**src/rtl/delqa_pkg.sv**
```systemverilog
// rtl/delqa_pkg.sv - shared constants and types for the DMA scheduler
// Purpose: channel indices, transfer direction encoding and scheduler FSM states.
// Ports: none (package).
package delqa_pkg;

  localparam int         NCH       = 3;
  localparam logic [1:0] CH_BDL    = 2'd0;
  localparam logic [1:0] CH_RX     = 2'd1;
  localparam logic [1:0] CH_TX     = 2'd2;
  localparam logic       DIR_TOMEM = 1'b1;

  typedef enum logic [2:0] {
    ST_IDLE,
    ST_PICK,
    ST_CMD,
    ST_RUN,
    ST_POST
  } state_t;

endpackage

```
**src/rtl/dma_rr_pick.sv**
```systemverilog
// rtl/dma_rr_pick.sv - channel winner select: fixed BDL priority, RX/TX round robin
// Purpose: chooses which active channel gets the next engine burst.
// Ports:
//   i_act  in  3  channels eligible for a burst ([0]=BDL [1]=RX [2]=TX)
//   i_ptr  in  2  preferred channel when RX and TX are both eligible
//   o_win  out 2  winning channel index
//   o_vld  out 1  at least one channel eligible
module dma_rr_pick
  import delqa_pkg::*;
(
  input  logic [NCH-1:0] i_act,
  input  logic [1:0]     i_ptr,
  output logic [1:0]     o_win,
  output logic           o_vld
);

  always_comb begin
    o_vld = |i_act;
    o_win = CH_BDL;
    if (i_act[CH_BDL]) begin
      o_win = CH_BDL;
    end else if (i_act[CH_RX] && i_act[CH_TX]) begin
      o_win = i_ptr;
    end else if (i_act[CH_RX]) begin
      o_win = CH_RX;
    end else if (i_act[CH_TX]) begin
      o_win = CH_TX;
    end
  end

endmodule

```
**src/rtl/dma_sched.sv**
```systemverilog
// rtl/dma_sched.sv - burst scheduler sharing one DMA engine between BDL, RX and TX
// Purpose: holds a context per channel, splits transfers into bursts of at most
//   BURST words and re-arbitrates after every burst so RX is never starved by TX.
// Ports:
//   clk_i, rst_i                  clock, async active-high reset
//   req_i/badr_i/ladr_i/len_i/dir_i  per-channel request level and transfer context
//   acc_o/done_o/err_o            per-channel 1-cycle accept/complete/abort pulses
//   eng_start_o..eng_dir_o        engine command (strobe, addresses, length, direction)
//   eng_done_i/eng_err_i          engine completion pulse and its error qualifier
//   rxmode_o/txmode_o             RX/TX channel currently owns the engine
//   busy_o                        any channel active
module dma_sched
  import delqa_pkg::*;
#(
  parameter int BURST = 16,
  parameter int LENW  = 12
) (
  input  logic                clk_i,
  input  logic                rst_i,
  input  logic [2:0]          req_i,
  input  logic [62:0]         badr_i,
  input  logic [44:0]         ladr_i,
  input  logic [3*LENW-1:0]   len_i,
  input  logic [2:0]          dir_i,
  output logic [2:0]          acc_o,
  output logic [2:0]          done_o,
  output logic [2:0]          err_o,
  output logic                eng_start_o,
  output logic [20:0]         eng_badr_o,
  output logic [14:0]         eng_ladr_o,
  output logic [8:0]          eng_len_o,
  output logic                eng_dir_o,
  input  logic                eng_done_i,
  input  logic                eng_err_i,
  output logic                rxmode_o,
  output logic                txmode_o,
  output logic                busy_o
);

  localparam logic [LENW-1:0] BURST_W = LENW'(BURST);

  state_t          r_state;
  state_t          w_state_nxt;
  logic [20:0]     r_badr [NCH];
  logic [14:0]     r_ladr [NCH];
  logic [LENW-1:0] r_rem  [NCH];
  logic [NCH-1:0]  r_dir;
  logic [NCH-1:0]  r_act;
  logic [NCH-1:0]  r_nul;     // accepted with len=0: completes next cycle, never scheduled
  logic [NCH-1:0]  r_acc;
  logic [NCH-1:0]  r_done;
  logic [NCH-1:0]  r_err;
  logic [1:0]      r_own;
  logic [1:0]      r_ptr;
  logic            r_eerr;    // error qualifier captured with eng_done_i, consumed in POST

  logic [NCH-1:0]  w_acc_en;
  logic [NCH-1:0]  w_sched;
  logic [NCH-1:0]  w_own_oh;
  logic [NCH-1:0]  w_fin_oh;
  logic [1:0]      w_win;
  logic            w_vld;
  logic [LENW-1:0] w_rem_own;
  logic [LENW-1:0] w_seg;
  logic            w_last;
  logic            w_post;
  logic            w_eng;

  assign w_acc_en  = req_i & ~r_act;
  assign w_sched   = r_act & ~r_nul;
  assign w_own_oh  = 3'b001 << r_own;
  assign w_rem_own = r_rem[r_own];
  assign w_seg     = (w_rem_own < BURST_W) ? w_rem_own : BURST_W;
  assign w_last    = (w_rem_own == w_seg);
  assign w_post    = (r_state == ST_POST);
  assign w_fin_oh  = (w_post && (r_eerr || w_last)) ? w_own_oh : '0;
  assign w_eng     = (r_state == ST_CMD) || (r_state == ST_RUN) || (r_state == ST_POST);

  dma_rr_pick u_pick (
    .i_act (w_sched),
    .i_ptr (r_ptr),
    .o_win (w_win),
    .o_vld (w_vld)
  );

  always_ff @(posedge clk_i or posedge rst_i) begin
    if (rst_i) begin
      r_state <= ST_IDLE;
    end else begin
      r_state <= w_state_nxt;
    end
  end

  always_comb begin
    w_state_nxt = r_state;
    eng_start_o = 1'b0;
    unique case (r_state)
      ST_IDLE: if (|w_sched) w_state_nxt = ST_PICK;
      ST_PICK: w_state_nxt = w_vld ? ST_CMD : ST_IDLE;
      ST_CMD: begin
        eng_start_o = 1'b1;
        w_state_nxt = ST_RUN;
      end
      ST_RUN:  if (eng_done_i) w_state_nxt = ST_POST;
      // a channel finishing in this POST must not keep the FSM out of IDLE
      ST_POST: w_state_nxt = (|(w_sched & ~w_fin_oh)) ? ST_PICK : ST_IDLE;
      default: w_state_nxt = ST_IDLE;
    endcase
  end

  always_ff @(posedge clk_i or posedge rst_i) begin
    if (rst_i) begin
      for (int k = 0; k < NCH; k++) begin
        r_badr[k] <= '0;
        r_ladr[k] <= '0;
        r_rem[k]  <= '0;
      end
      r_dir  <= '0;
      r_act  <= '0;
      r_nul  <= '0;
      r_acc  <= '0;
      r_done <= '0;
      r_err  <= '0;
      r_own  <= CH_BDL;
      r_ptr  <= CH_RX;
      r_eerr <= 1'b0;
    end else begin
      r_acc <= w_acc_en;
      for (int k = 0; k < NCH; k++) begin
        r_done[k] <= r_nul[k] | (w_post & ~r_eerr & w_last & w_own_oh[k]);
        r_err[k]  <= w_post & r_eerr & w_own_oh[k];
        if (r_nul[k]) begin
          r_act[k] <= 1'b0;
          r_nul[k] <= 1'b0;
        end else if (w_acc_en[k]) begin
          r_badr[k] <= badr_i[k*21 +: 21];
          r_ladr[k] <= ladr_i[k*15 +: 15];
          r_rem[k]  <= len_i[k*LENW +: LENW];
          r_dir[k]  <= dir_i[k];
          r_act[k]  <= 1'b1;
          r_nul[k]  <= (len_i[k*LENW +: LENW] == '0);
        end else if (w_post && w_own_oh[k]) begin
          if (r_eerr) begin
            r_rem[k] <= '0;
            r_act[k] <= 1'b0;
          end else begin
            r_badr[k] <= r_badr[k] + 21'(w_seg);
            r_ladr[k] <= r_ladr[k] + 15'(w_seg);
            r_rem[k]  <= r_rem[k] - w_seg;
            if (w_last) r_act[k] <= 1'b0;
          end
        end
      end
      if (r_state == ST_PICK) r_own <= w_win;
      if (r_state == ST_RUN && eng_done_i) r_eerr <= eng_err_i;
      // round robin moves on only once a burst has actually finished
      if (w_post) begin
        if (r_own == CH_RX) r_ptr <= CH_TX;
        else if (r_own == CH_TX) r_ptr <= CH_RX;
      end
    end
  end

  assign acc_o      = r_acc;
  assign done_o     = r_done;
  assign err_o      = r_err;
  assign busy_o     = |r_act;
  assign eng_badr_o = w_eng ? r_badr[r_own] : '0;
  assign eng_ladr_o = w_eng ? r_ladr[r_own] : '0;
  assign eng_len_o  = w_eng ? 9'(w_seg) : '0;
  assign eng_dir_o  = w_eng & (r_dir[r_own] == DIR_TOMEM);
  assign rxmode_o   = w_eng & (r_own == CH_RX);
  assign txmode_o   = w_eng & (r_own == CH_TX);

endmodule

```
**config.mk**
```make
export PLATFORM = ihp-sg13g2
export DESIGN_NAME = dma_sched
export DESIGN_NICKNAME = d
export VERILOG_FILES = /design/src/rtl/delqa_pkg.sv /design/src/rtl/dma_rr_pick.sv /design/src/rtl/dma_sched.sv
export SDC_FILE = /design/constraint.sdc
export NUM_CORES = 1
export LEC_CHECK = 0
export BUFFER_PORTS_ARGS = -buffer_cell sg13g2_buf_1
export CORE_MARGIN = 24
export CORE_UTILIZATION = 45
export CTS_CLUSTER_SIZE = 6
export DETAILED_ROUTE_END_ITERATION = 8
export PLACE_DENSITY = 0.78
export SLEW_MARGIN = 20
export SYNTH_ARGS = -nofsm -noshare
export SYNTH_HDL_FRONTEND = slang
export SYNTH_HIERARCHICAL = 1
export SYNTH_SLANG_ARGS = --single-unit
```
**constraint.sdc**
```tcl
create_clock -name clk_i -period 3.45 [get_ports clk_i]
set_input_delay 0.5175 -clock clk_i [delete_from_list [all_inputs] [get_ports clk_i]]
set_output_delay 0.5175 -clock clk_i [all_outputs]
set_load 0.02 [all_outputs]
```
* Yosys cells after proc, flatten, opt, wreduce, memory -nomap -nowiden *
Index checks and enable logic that the tools add are counted.

word-level totals
  word-level logic and storage cells = 186
  output and inout port bits = 59
  bits of input ports = 154
  flip-flop bits (word level) = 170

cells by class
  equality and inequality tests = 12
  bitwise logic cells = 26
  $lt $le $gt $ge = 3
  reductions and logical operators = 40
  shift-type cells = 1
  add/subtract/negate cells = 9
  multiplexer cells = 72

operators by type and width
  operator                                                                number
  21-bit two-way mux                                                      12
  15-bit two-way mux                                                      12
  12-bit two-way mux                                                      12
  21-bit by 12-bit adder with 21-bit output                               3
  15-bit by 12-bit adder with 15-bit output                               3
  21-bit binary-select mux with 2-bit select                              1
  12-bit logical NOT                                                      3
  12-bit subtractor                                                       3
  15-bit binary-select mux with 2-bit select                              1
  12-bit binary-select mux with 2-bit select                              1
  2-bit AND reduction                                                     11
  1-bit two-way mux                                                       20
  3-bit one-hot mux with 5 select lines                                   1
  2-bit two-way mux                                                       7
  1-bit bitwise AND                                                       12
  12-bit == test                                                          1
  12-bit by 5-bit < comparator with 1-bit output (second input constant)  1
  4-bit nonzero test                                                      3
  3-bit bitwise AND                                                       3
  3-bit two-way mux                                                       3
  9-bit two-way mux                                                       1
  3-bit inverter                                                          3
  3-bit AND reduction                                                     3
  3-bit nonzero test                                                      3
  19 further kinds                                                        40

* Longest topological paths before layout *
Gate-level depths: netlist of the first run.

  depth in word-level cells = 15
  mapped depth = 16
  gate-level depth less buffers = 9

* Hierarchy *
Netlist of the first run, hierarchy kept.

modules (own cells, without submodules)
  module       area each (um^2)  sequential area each (um^2)  times used  cells each
  dma_sched    23242.2           8328.1                       1           1750
  dma_rr_pick  59.9              0.0                          1           7

* Worst setup path before layout of the first run *
Ideal clock, no wire load.

  path kind = reg2out
  start = reg r_rem[30] in the netlist's numbering
  end = out eng_len_o[0]
  cell stages (with the launch flop) = 12
  buffers on the path = 6
  setup slack = 1.461 ns
  required time = 2.932 ns
  arrival time = 1.471 ns
  cells stage by stage = dfrbpq_1 > buf_4 > or4_1 > buf_2 > nor4_1 > a221oi_1 > buf_2 > or2_1 > buf_2 > buf_8 > buf_1 > nor3_1

on the way
  cells in the longest elaborated chain, start to end = 6

RTL lines
  element                                                 line              RTL
  start: declaration                                      dma_sched.sv:46   logic [LENW-1:0] r_rem [NCH];
  start signal: indexed assignment                        dma_sched.sv:138  r_rem[k] <= len_i[k*LENW +: LENW];
  start signal: indexed assignment                        dma_sched.sv:149  r_rem[k] <= r_rem[k] - w_seg;
  12-bit binary-select mux with 2-bit select              dma_sched.sv:72   assign w_rem_own = r_rem[r_own];
  12-bit two-way mux (implied by the code) (2 in series)  dma_sched.sv:72
  12-bit by 5-bit < comparator with 1-bit output          dma_sched.sv:73   assign w_seg = (w_rem_own < BURST_W) ? w_rem_own : BURST_W;
  12-bit two-way mux                                      dma_sched.sv:73
  9-bit two-way mux                                       dma_sched.sv:170  assign eng_len_o = w_eng ? 9'(w_seg) : '0;
  end: declaration                                        dma_sched.sv:31   output logic [8:0] eng_len_o,

Every way passes these cells. The select of a mux whose other input is x is not followed.

* Worst setup path after layout of the first run *
  start = reg r_own[0]
  end = out eng_badr_o[17]

on the way
  cells in the longest elaborated chain, start to end = 5

RTL lines
  element                                                 line              RTL
  start: declaration                                      dma_sched.sv:53   logic [1:0] r_own;
  start signal: assignment                                dma_sched.sv:154  if (r_state == ST_PICK) r_own <= w_win;
  2-bit inverter with 3-bit output (implied by the code)  dma_sched.sv:168  assign eng_badr_o = w_eng ? r_badr[r_own] : '0;
  21-bit binary-select mux with 2-bit select              dma_sched.sv:168
  21-bit two-way mux (implied by the code) (2 in series)  dma_sched.sv:168
  21-bit two-way mux                                      dma_sched.sv:168
  end: declaration                                        dma_sched.sv:29   output logic [20:0] eng_badr_o,

Every way passes these cells. The select of a mux whose other input is x is not followed.

==> results of run 1 <==
-- registers in the layout (all words and copies together) (netlist names) --
register,flops
r_ladr,45
r_act,3
r_own,2
r_ptr,2
r_nul,3
done_o,3
r_badr,63
acc_o,3
r_state,3
r_eerr,1
r_rem,36
r_dir,3
err_o,3
-- synth_stat cells --
| cell | count |
|---|---|
| a21o_1 | 48 |
| a21oi_1 | 99 |
| a21oi_2 | 2 |
| a221oi_1 | 38 |
| a22oi_1 | 104 |
| and2_1 | 43 |
| and3_1 | 24 |
| and3_2 | 1 |
| and4_1 | 15 |
| buf_1 | 177 |
| buf_2 | 36 |
| buf_4 | 20 |
| buf_8 | 10 |
| dfrbpq_1 | 170 |
| inv_1 | 95 |
| inv_2 | 1 |
| mux2_1 | 30 |
| nand2_1 | 125 |
| nand2_2 | 1 |
| nand2b_1 | 48 |
| nand2b_2 | 1 |
| nand3_1 | 92 |
| nand3b_1 | 13 |
| nand4_1 | 50 |
| nor2_1 | 146 |
| nor2_2 | 2 |
| nor2b_1 | 12 |
| nor2b_2 | 1 |
| nor3_1 | 62 |
| nor3_2 | 1 |
| nor4_1 | 23 |
| nor4_2 | 2 |
| o21ai_1 | 203 |
| or2_1 | 11 |
| or3_1 | 20 |
| or4_1 | 12 |
| tielo | 1 |
| xnor2_1 | 17 |
| xor2_1 | 1 |
-- per-layer routing --
metal / wire (um) / up-vias / part of all wire (%)
Metal1: - / 6707 / -
Metal2: 30200 / 6716 / 44
Metal3: 31100 / 913 / 46
Metal4: 6330 / 36 / 9.3
Metal5: 457 / - / 0.67
-- where the power goes --
part | internal [W] | switching (W)
Clock | 0.00139 | 0.000698
Sequential | 0.00330 | 0.000424
Combinational | 0.00134 | 0.00257
-- how the worst max path moves through the flow --
| stage | start | end | slack (ns) | cells after the start |
|---|---|---|---|---|
| final | r_own[0] | eng_badr_o[17] | 0.57 | 11 |
| after global routing | r_rem[30] | eng_len_o[1] | 0.34 | 8 |
| after CTS | r_rem[30] | eng_len_o[0] | 0.55 | 8 |
| after detailed placement | r_own[0] | r_badr[32] | 0.81 | 14 |
| after global placement | r_own[1] | r_badr[57] | 0.96 | 13 |
| after floorplan | rst_i | acc_o[0] | 1.25 | 1 |
-- per-stage QoR --
stage | setup WS (ns) | total power [W] | hold slack [ns] | cells
after global placement | 0.962 | 0.00740 | 0.293 | 1920
after CTS | 0.549 | 0.00959 | 0.282 | 1979
after detailed placement | 0.808 | 0.00750 | 0.288 | 1920
after global routing | 0.340 | 0.0102 | 0.206 | 1979
after floorplan | 1.25 | 0.00649 | 0.270 | 1760
final | 0.573 | 0.00972 | 0.304 | 1979
-- cells by family (layout without fill, tap and decap cells) --
group / Yosys count / after routing / share of synthesized area, %
compound gates: 494 / 494 / 21.7
xor+xnor: 18 / 18 / 1.12
buf+inv: 339 / 558 / 11.4
flops: 170 / 170 / 35.7
mux: 30 / 30 / 2.34
other cells: 1 / 4 / 0.0311
simple gates: 705 / 705 / 27.6
-- critical path, cell delays in order (launching register included) --
cell,delay (ns)
dfrbpq_1,0.28
buf_1,0.18
buf_1,0.19
buf_1,0.17
buf_1,0.18
buf_1,0.20
buf_1,0.19
nand2_1,0.09
o21ai_1,0.08
a22oi_1,0.11
nor2_1,0.13
buf_1,0.17
-- layout make-up --
class	instances	share of cell area [%]
multi-input cells	1247	47.9
inverters	96	2.05
clock buffers	49	5.86
clock inverters	10	0.212
repair buffers	403	11.4
flip-flops and latches	170	32.4
tie cells	4	0.113
==> impl_metrics.env, run 1 <==
export IMPL_failed_checks="max-fanout violations"
export IMPL_die_h_um=276
export IMPL_tns_ns=0
export IMPL_finalHoldViolations=0
export IMPL_num_rows=59
export IMPL_rrSetupSlack_ns=0.67
export IMPL_hold_start="r_badr[17]"
export IMPL_yosysUniqueCellTypes=39
export IMPL_tightest_slew_ns=0.562
export IMPL_max_cap_viol_count=0
export IMPL_yosysTopAreaCell="dfrbpq_1"
export IMPL_h_tree_depth=5
export IMPL_fin_crit_sh_pct=83.4
export IMPL_hold_end="r_badr[17]"
export IMPL_syn_to_final_growth_pct=10.2
export IMPL_start_util_pct=45.9
export IMPL_grt_pass1_wl_mm=99.8
export IMPL_multi_input_area_um2=12300
export IMPL_wl_mm=68.2
export IMPL_crit_required_ns=2.93
export IMPL_maxSlewViolCount=0
export IMPL_route_detailed_drc=0
export IMPL_num_antenna_cells=0
export IMPL_root_buffer="buf_8"
export IMPL_final_net_count=2125
export IMPL_first_pass_iters=5
export IMPL_final_common_cell="buf_1"
export IMPL_top_usage_layer="Metal2"
export IMPL_postCtsHoldBufs=0
export IMPL_rsz0062_at_grt="false"
export IMPL_stdcell_area_um2=25700
export IMPL_hp_class="register to register"
export IMPL_grt_max_degree=17
export IMPL_cts_setup_buffers=0
export IMPL_initialDrtViolationCount=1363
export IMPL_grt_usage_pct=11.4
export IMPL_detail_route_antenna_nets=0
export IMPL_tritoncts="done"
export IMPL_layout_drive_gt1_share_pct=3.13
export IMPL_most_common_layout_cells="403 x buf_1, 203 x o21ai_1, 170 x dfrbpq_1"
export IMPL_metal3_usage_pct=18.5
export IMPL_holdPathStages=2
export IMPL_die_w_um=276
export IMPL_yosysTopAreaCellShare_pct=35.7
export IMPL_clock_sinks=170
export IMPL_setup_violations_final=0
export IMPL_io_buffers=208
export IMPL_antenna_found_initial=0
export IMPL_place_area_um2=24100
export IMPL_clk_latency_ns=0.40
export IMPL_ff2ff_path_depth=14
export IMPL_gp_congestion=0.576
export IMPL_num_vias=14372
export IMPL_regArea_um2=8330
export IMPL_use_metal4_pct=0.607
export IMPL_period_needed_ns=2.88
export IMPL_synth_warnings=4
export IMPL_fillers=3016
export IMPL_cts_buffers=49
export IMPL_dieArea_um2=75900
export IMPL_io_pins=213
export IMPL_hpwl_mm=55.4
export IMPL_rr_endpoint="r_badr[32]"
export IMPL_power_density_nw_per_um2=379
export IMPL_slew_limit_headroom_pct=77.6
export IMPL_ir_drop_uv=8350
export IMPL_netlist_instances=1757
export IMPL_final_util_pct=50.6
export IMPL_crit_fanout=8
export IMPL_tapCellCount=0
export IMPL_synth_area_leaders="dfrbpq_1 36%, o21ai_1 7.9%, buf_1 5.5%, a22oi_1 4.8%, nor2_1 4.5%"
export IMPL_drv_fanout=1
export IMPL_netlist_area_um2=23300
export IMPL_wl_per_cell_um=34.4
export IMPL_gr_total_overflow=0
export IMPL_path_class="register to output port"
export IMPL_outcome="finished with violations"
export IMPL_viasPerCell=7.26
export IMPL_crit_arrival_ns=2.36
export IMPL_synth_area_per_cell_um2=13.3
export IMPL_core_um2=50700
export IMPL_grt_pass1_vias=13560
export IMPL_cp_end_kind="output port"
export IMPL_clock_skew_ns=0.0363
export IMPL_critPathLaunchType="register"
export IMPL_synth_seq_cells=170
export IMPL_clk_pin_slew_worst_paths_ns=0.03
export IMPL_fmax_mhz=348
export IMPL_rr_startpoint="r_own[0]"
export IMPL_grt_use_metal2_pct=27.3
export IMPL_leakagePower_nw=1680
export IMPL_yosysSeqAreaShare_pct=35.7
export IMPL_cts_resized_gates=0
export IMPL_cts_buffer_depth=3
(Power assumes the default switching activity.)
==> run 2: changes to the inputs <==
--- a/config.mk
+++ b/config.mk
@@ -10,7 +10,7 @@
 export CORE_UTILIZATION = 45
 export CTS_CLUSTER_SIZE = 6
 export DETAILED_ROUTE_END_ITERATION = 8
-export PLACE_DENSITY = 0.78
+export PLACE_DENSITY = 0.76
 export SLEW_MARGIN = 20
 export SYNTH_ARGS = -nofsm -noshare
 export SYNTH_HDL_FRONTEND = slang
==> constraint.sdc (replaced) <==
create_clock -name clk_i -period 2.65 [get_ports clk_i]
set_input_delay 0.3975 -clock clk_i [delete_from_list [all_inputs] [get_ports clk_i]]
set_output_delay 0.3975 -clock clk_i [all_outputs]
set_load 0.02 [all_outputs]
==> run 2 against run 1 <==
The run still ends with max-fanout violations unresolved. Routed wire length grew 1.1%. Die area unchanged. Worst setup slack got worse by 0.51 ns. Combinational power up 31%. Via count increased by 0.17%. Largest cell class unchanged. Largest power group unchanged. Highest routed layer unchanged.
==> impl_metrics.env, run 2 (synthesized netlist as in run 1, its figures left out) <==
export IMPL_outcome="finished with violations"
export IMPL_failed_checks="max-fanout violations"
export IMPL_rr_startpoint="r_own[1]"
export IMPL_io_pins=213
export IMPL_regMostFlops="r_badr"
export IMPL_slowest_stage="or4_1"
export IMPL_stdcell_area_um2=25800
export IMPL_layout_drive_gt1_share_pct=3.73
export IMPL_final_util_pct=50.8
export IMPL_root_buffer="buf_8"
export IMPL_detail_route_antenna_nets=0
export IMPL_h_tree_depth=5
export IMPL_crit_arrival_ns=2.19
export IMPL_clock_sinks=170
export IMPL_place_area_um2=24100
export IMPL_core_um2=50700
export IMPL_grt_max_degree=17
export IMPL_final_common_cell="buf_1"
export IMPL_cpPeakStageDelay_ns=0.29
export IMPL_drv_fanout=1
export IMPL_num_vias=14397
export IMPL_biggestRegsByFlops="r_badr: 63 flops, r_ladr: 45 flops, r_rem: 36 flops"
export IMPL_critPathLaunchType="register"
export IMPL_hold_start="badr_i[26]"
export IMPL_cp_end_kind="output port"
export IMPL_maxSlewViolCount=0
export IMPL_crit_fanout=8
export IMPL_start_util_pct=45.9
export IMPL_use_metal4_pct=1.30
export IMPL_fmax_mhz=386
export IMPL_first_pass_iters=5
export IMPL_finalHoldViolations=0
export IMPL_hp_class="primary input to register"
export IMPL_fin_crit_sh_pct=97.8
export IMPL_syn_to_final_growth_pct=10.5
export IMPL_leakagePower_nw=1680
export IMPL_tns_ns=0
export IMPL_num_antenna_cells=0
export IMPL_critical_path_buf_inv_count=2
export IMPL_tapCellCount=0
export IMPL_die_h_um=276
export IMPL_max_cap_viol_count=0
export IMPL_most_common_layout_cells="400 x buf_1, 203 x o21ai_1, 170 x dfrbpq_1"
export IMPL_route_detailed_drc=0
export IMPL_setup_violations_final=0
export IMPL_rrSetupSlack_ns=0.14
export IMPL_gp_congestion=0.559
export IMPL_rsz0062_at_grt="true"
export IMPL_hold_ws_ns=0.191
export IMPL_grt_usage_pct=11.5
export IMPL_fillers=3031
export IMPL_wl_per_cell_um=34.7
export IMPL_top_usage_layer="Metal2"
export IMPL_power_density_nw_per_um2=493
export IMPL_clk_pin_slew_worst_paths_ns=0.03
export IMPL_crit_required_ns=2.25
export IMPL_gr_total_overflow=0
export IMPL_critPathLaunch="r_rem[30]"
export IMPL_initialDrtViolationCount=1279
export IMPL_viasPerCell=7.26
export IMPL_cpMostUsedCell="buf_1"
export IMPL_largest_reg_flops=63
export IMPL_grt_pass1_vias=13767
export IMPL_cts_buffer_depth=3
export IMPL_hpwl_mm=56.1
export IMPL_grt_pass1_wl_mm=101
export IMPL_wl_mm=68.9
export IMPL_clk_latency_ns=0.38
export IMPL_io_buffers=208
export IMPL_postCtsHoldBufs=0
export IMPL_path_class="register to output port"
export IMPL_tightest_slew_ns=0.489
export IMPL_cts_buffers=49
export IMPL_ir_drop_uv=16400
export IMPL_crit_family="simple AND/OR/NAND/NOR gates"
export IMPL_tritoncts="done"
export IMPL_final_net_count=2130
export IMPL_worstPathCellList="or4_1 -> nor4_1 -> a221oi_1 -> or2_2 -> buf_1 -> nor3_1 -> buf_1"
export IMPL_metal3_usage_pct=18.7
export IMPL_antenna_found_initial=0
export IMPL_grt_use_metal2_pct=26.8
export IMPL_period_needed_ns=2.59
export IMPL_clock_skew_ns=0.0149
export IMPL_slew_limit_headroom_pct=80.5
export IMPL_num_rows=59
export IMPL_die_w_um=276
export IMPL_dieArea_um2=75900
-- run 2: changes by cell type in the layout (fill, tap and decap cells not counted), moves of 2 or more --
| cell | before | now |
|---|---|---|
| nor3_1 | 62 | 60 |
| buf_2 | 0 | 6 |
| nor3_2 | 1 | 3 |
| buf_1 | 403 | 400 |
| buf_4 | 0 | 2 |
-- run 2: worst reg2reg max path, delay by kind of cell (launching register included) --
kind            cells  stage delay [ns]
compound gates      6             1.20
simple gates        3             0.73
flops               1             0.26
buf+inv             1             0.21
-- run 2: repair_timing --
item                       CTS  global route
setup endpoints to repair    0            10
gates resized for setup      0             5
setup buffers                0             3
-- run 2: final timing paths --
kind	end	cells past startpoint
min reg2reg	r_badr[7]	2
max	eng_len_o[0]	7
max reg2reg	r_badr[9]	10
min	r_badr[26]	3
max in group asynchronous	r_badr[47]	5
min in group asynchronous	r_rem[8]	3
-- run 2: area by class of cell --
cell class	instances	area [um2]	share of cell area [%]
clock buffers	49	1500	5.84
clock inverters	10	54.4	0.211
inverters	96	526	2.04
multi-input cells	1247	12300	47.9
flip-flops and latches	170	8330	32.3
tie cells	4	29.0	0.113
repair buffers	408	2990	11.6
-- run 2: metal layers --
metal   routed length [um]  vias up  share of wire, %
Metal5                 521        -              0.76
Metal4                6600       39               9.6
Metal3               31300      912                46
Metal2               30400     6717                44
Metal1                   -     6729                 -
-- run 2: per-stage QoR --
stage	setup slack [ns]	total power, W	std cells
3_5_place_dp	0.211	0.00978	1922
4_1_cts	0.00366	0.0125	1981
2_1_floorplan	0.574	0.00845	1760
6_report	0.0586	0.0127	1984
3_3_place_gp	0.320	0.00966	1922
5_1_grt	-0.0634	0.0132	1984
-- run 2: power breakdown --
group          switching [W]  internal (W)
clock               0.000904       0.00180
sequential          0.000549       0.00430
combinational        0.00337       0.00176
==> run 3: changes to the inputs <==
--- a/config.mk
+++ b/config.mk
@@ -5,6 +5,7 @@
 export SDC_FILE = /design/constraint.sdc
 export NUM_CORES = 1
 export LEC_CHECK = 0
+export ABC_AREA = 1
 export BUFFER_PORTS_ARGS = -buffer_cell sg13g2_buf_1
 export CORE_MARGIN = 24
 export CORE_UTILIZATION = 45
==> constraint.sdc (replaced) <==
create_clock -name clk_i -period 2.8 [get_ports clk_i]
set_input_delay 0.42 -clock clk_i [delete_from_list [all_inputs] [get_ports clk_i]]
set_output_delay 0.42 -clock clk_i [all_outputs]
set_load 0.02 [all_outputs]
==> run 3 against run 2 <==
The run still ends with max-fanout violations unresolved. Flip-flop and latch count unchanged. Final area down 3.3%. Non-clock buffer count up 6. Critical path type is now register to register.
==> impl_metrics.env, run 3 <==
export IMPL_netlist_area_um2=21000
export IMPL_grt_usage_pct=10.4
export IMPL_root_buffer="buf_8"
export IMPL_start_util_pct=46.0
export IMPL_final_common_cell="buf_1"
export IMPL_max_cap_viol_count=0
export IMPL_crit_family="simple AND/OR/NAND/NOR gates"
export IMPL_slowest_stage="dfrbpq_1"
export IMPL_num_antenna_cells=0
export IMPL_hold_ws_ns=0.211
export IMPL_h_tree_depth=5
export IMPL_tns_ns=0
export IMPL_synth_area_leaders="dfrbpq_1 40%, o21ai_1 9.4%, nand2_1 7.4%, a21oi_1 7.1%, a22oi_1 4.4%"
export IMPL_critical_path_buf_inv_count=5
export IMPL_netSwitchingFraction_pct=34.2
export IMPL_netlist_instances=1584
export IMPL_layout_drive_gt1_share_pct=8.10
export IMPL_final_util_pct=54.6
export IMPL_die_w_um=264
export IMPL_dieArea_um2=69600
export IMPL_yosysTopAreaCellShare_pct=39.7
export IMPL_cp_end_kind="register"
export IMPL_path_class="register to register"
export IMPL_outcome="finished with violations"
export IMPL_drv_fanout=1
export IMPL_critPathLaunchType="register"
export IMPL_worst_slack_ns=0.135
export IMPL_cts_buffer_depth=3
export IMPL_grt_pass1_wl_mm=82.9
export IMPL_grt_pass1_vias=11885
export IMPL_yosysUniqueCellTypes=34
export IMPL_crit_required_ns=3.05
export IMPL_syn_to_final_growth_pct=18.8
export IMPL_rrSetupSlack_ns=0.14
export IMPL_post_synth_most_frequent_cells="217 x o21ai_1, 213 x nand2_1, 170 x dfrbpq_1, 164 x inv_1, 163 x a21oi_1"
export IMPL_setup_violations_final=0
export IMPL_crit_arrival_ns=2.92
export IMPL_wl_mm=56.6
export IMPL_synth_ff_type="dfrbpq_1"
export IMPL_clk_latency_ns=0.38
export IMPL_wl_per_cell_um=28.8
export IMPL_most_common_layout_cells="400 x buf_1, 217 x o21ai_1, 208 x nand2_1"
export IMPL_initialDrtViolationCount=809
export IMPL_first_pass_iters=5
export IMPL_fin_crit_sh_pct=95.2
export IMPL_failed_checks="max-fanout violations"
export IMPL_p_int_w=0.00725
export IMPL_path_depth=22
export IMPL_period_needed_ns=2.66
export IMPL_viasPerCell=6.36
export IMPL_cp_endpoint="r_badr[38]"
export IMPL_crit_fanout=8
export IMPL_route_detailed_drc=0
export IMPL_fillers=2601
export IMPL_antenna_found_initial=0
export IMPL_grt_max_degree=17
export IMPL_leakagePower_nw=1430
export IMPL_io_pins=213
export IMPL_multi_input_area_um2=10900
export IMPL_wirelength_metal2_mm=26.7
export IMPL_cpPeakStageDelay_ns=0.23
export IMPL_rr_startpoint="r_own[1]"
export IMPL_top_layer="Metal5"
export IMPL_tightest_slew_ns=0.315
export IMPL_hp_class="primary input to register"
export IMPL_wl_metal4_mm=4.20
export IMPL_tapCellCount=0
export IMPL_yosysSeqAreaShare_pct=39.7
export IMPL_io_buffers=208
export IMPL_finalHoldViolations=0
export IMPL_synth_seq_cells=170
export IMPL_rr_endpoint="r_badr[38]"
export IMPL_clock_skew_ns=0.00696
export IMPL_netSwitchingPower_w=0.00377
export IMPL_fmax_mhz=375
export IMPL_tritoncts="done"
export IMPL_cts_buffers=49
export IMPL_gp_congestion=0.559
export IMPL_num_vias=12487
export IMPL_route_metal3_wl_mm=25.7
export IMPL_yosysTopAreaCell="dfrbpq_1"
export IMPL_gr_total_overflow=0
export IMPL_hpwl_mm=46.2
export IMPL_detail_route_antenna_nets=0
export IMPL_synth_warnings=4
export IMPL_die_h_um=264
export IMPL_worstPathCellList="nor2_2 -> inv_4 -> nor2_1 -> nor3_2 -> nand3_1 -> buf_1 -> buf_4 -> nor3_2 -> a21oi_2 -> nand2_1 -> nand4_1 -> nand2_2 -> nand4_1 -> nor3_2 -> nand4_1 -> buf_2 -> buf_1 -> nor2_2 -> nand2_2 -> xnor2_1 -> o21ai_1 -> nand2_1"
export IMPL_synth_area_per_cell_um2=13.2
export IMPL_num_rows=56
export IMPL_largest_reg_flops=63
export IMPL_maxSlewViolCount=0
export IMPL_slew_limit_headroom_pct=87.4
export IMPL_power_density_nw_per_um2=443
export IMPL_critPathLaunch="r_own[1]"
export IMPL_regArea_um2=8330
export IMPL_seqPwrFrac_pct=41.3
export IMPL_ir_drop_uv=9720
export IMPL_yosysMostFrequentCell="o21ai_1"
export IMPL_clock_sinks=170
export IMPL_core_um2=45600
export IMPL_regMostFlops="r_badr"
export IMPL_final_net_count=2110
export IMPL_ff2ff_path_depth=22
export IMPL_biggestRegsByFlops="r_badr: 63 flops, r_ladr: 45 flops, r_rem: 36 flops"
export IMPL_clk_pin_slew_worst_paths_ns=0.03
export IMPL_p_comb_share_pct=35.9
export IMPL_dp_slack_ns=-0.0574
export IMPL_clockPowerShare_pct=22.8
run 3: metrics by stage:
step	instance area (um2)	cells	total power, W
after global placement	22900	1858	0.00821
after CTS	24400	1920	0.0109
after floorplan	21000	1587	0.00716
after detailed placement	22900	1858	0.00832
after global routing	24900	1964	0.0116
final	24900	1964	0.0110
run 3: worst min path at each step:
stage	to	start	depth (start not counted)
2_1_floorplan	r_ladr[12]	r_ladr[12]	2
3_3_place_gp	r_ladr[27]	r_ladr[27]	2
3_5_place_dp	r_ladr[27]	r_ladr[27]	2
4_1_cts	r_eerr	eng_err_i	3
5_1_grt	r_eerr	eng_err_i	3
6_report	r_eerr	eng_err_i	3
run 3: layout make-up:
type | instances | area share, %
sequential | 170 | 33.4
inverter | 180 | 4.19
tie | 4 | 0.117
multi-input combinational | 1137 | 43.6
clock buffer | 49 | 6.04
clock inverter | 10 | 0.219
timing repair buffer | 414 | 12.4
run 3: logic make-up after synthesis:
logic type	count (synthesis)	synth area share, %
AO/OA/AOI/OAI	530	24.9
XOR/XNOR	70	4.85
buffers and inverters	276	8.76
flip-flops	170	39.7
multiplexers	3	0.260
other	1	0.0346
AND/OR/NAND/NOR	534	21.5
run 3: power by group through the flow:
stage                     logic [W]  registers, W  clock network [W]
after floorplan             0.00276       0.00440                  0
after global placement      0.00367       0.00454                  0
after detailed placement    0.00377       0.00456                  0
after CTS                   0.00380       0.00454            0.00253
after global routing        0.00433       0.00460            0.00264
final                       0.00396       0.00455            0.00252
run 3: worst reg2reg max path, stage by stage, from the launching register on:
cell and delay (ns):
dfrbpq_1 0.23, nor2_2 0.11, inv_4 0.07, nor2_1 0.06, nor3_2 0.12, nand3_1 0.16, buf_1 0.10, buf_4 0.11
nor3_2 0.15, a21oi_2 0.10, nand2_1 0.04, nand4_1 0.12, nand2_2 0.09, nand4_1 0.16, nor3_2 0.19, nand4_1 0.15
buf_2 0.13, buf_1 0.08, nor2_2 0.07, nand2_2 0.06, xnor2_1 0.10, o21ai_1 0.10, nand2_1 0.06
run 3: routing by layer:
layer | GRT usage, % | vias up
Metal3 | 16.9 | 561
Metal2 | 24.4 | 5711
Metal5 | 0 | -
Metal1 | - | 6209
Metal4 | 1.17 | 6
run 3: what timing repair did:
| item | CTS | global route |
|---|---|---|
| gates resized for setup | 0 | 30 |
| setup buffers | 3 | 44 |
| endpoints found under the setup margin | 9 | 47 |
| hold endpoints to repair | 0 | 0 |
| pin swaps | 3 | 30 |
| hold buffers | 0 | 0 |
| gates cloned | 0 | 0 |
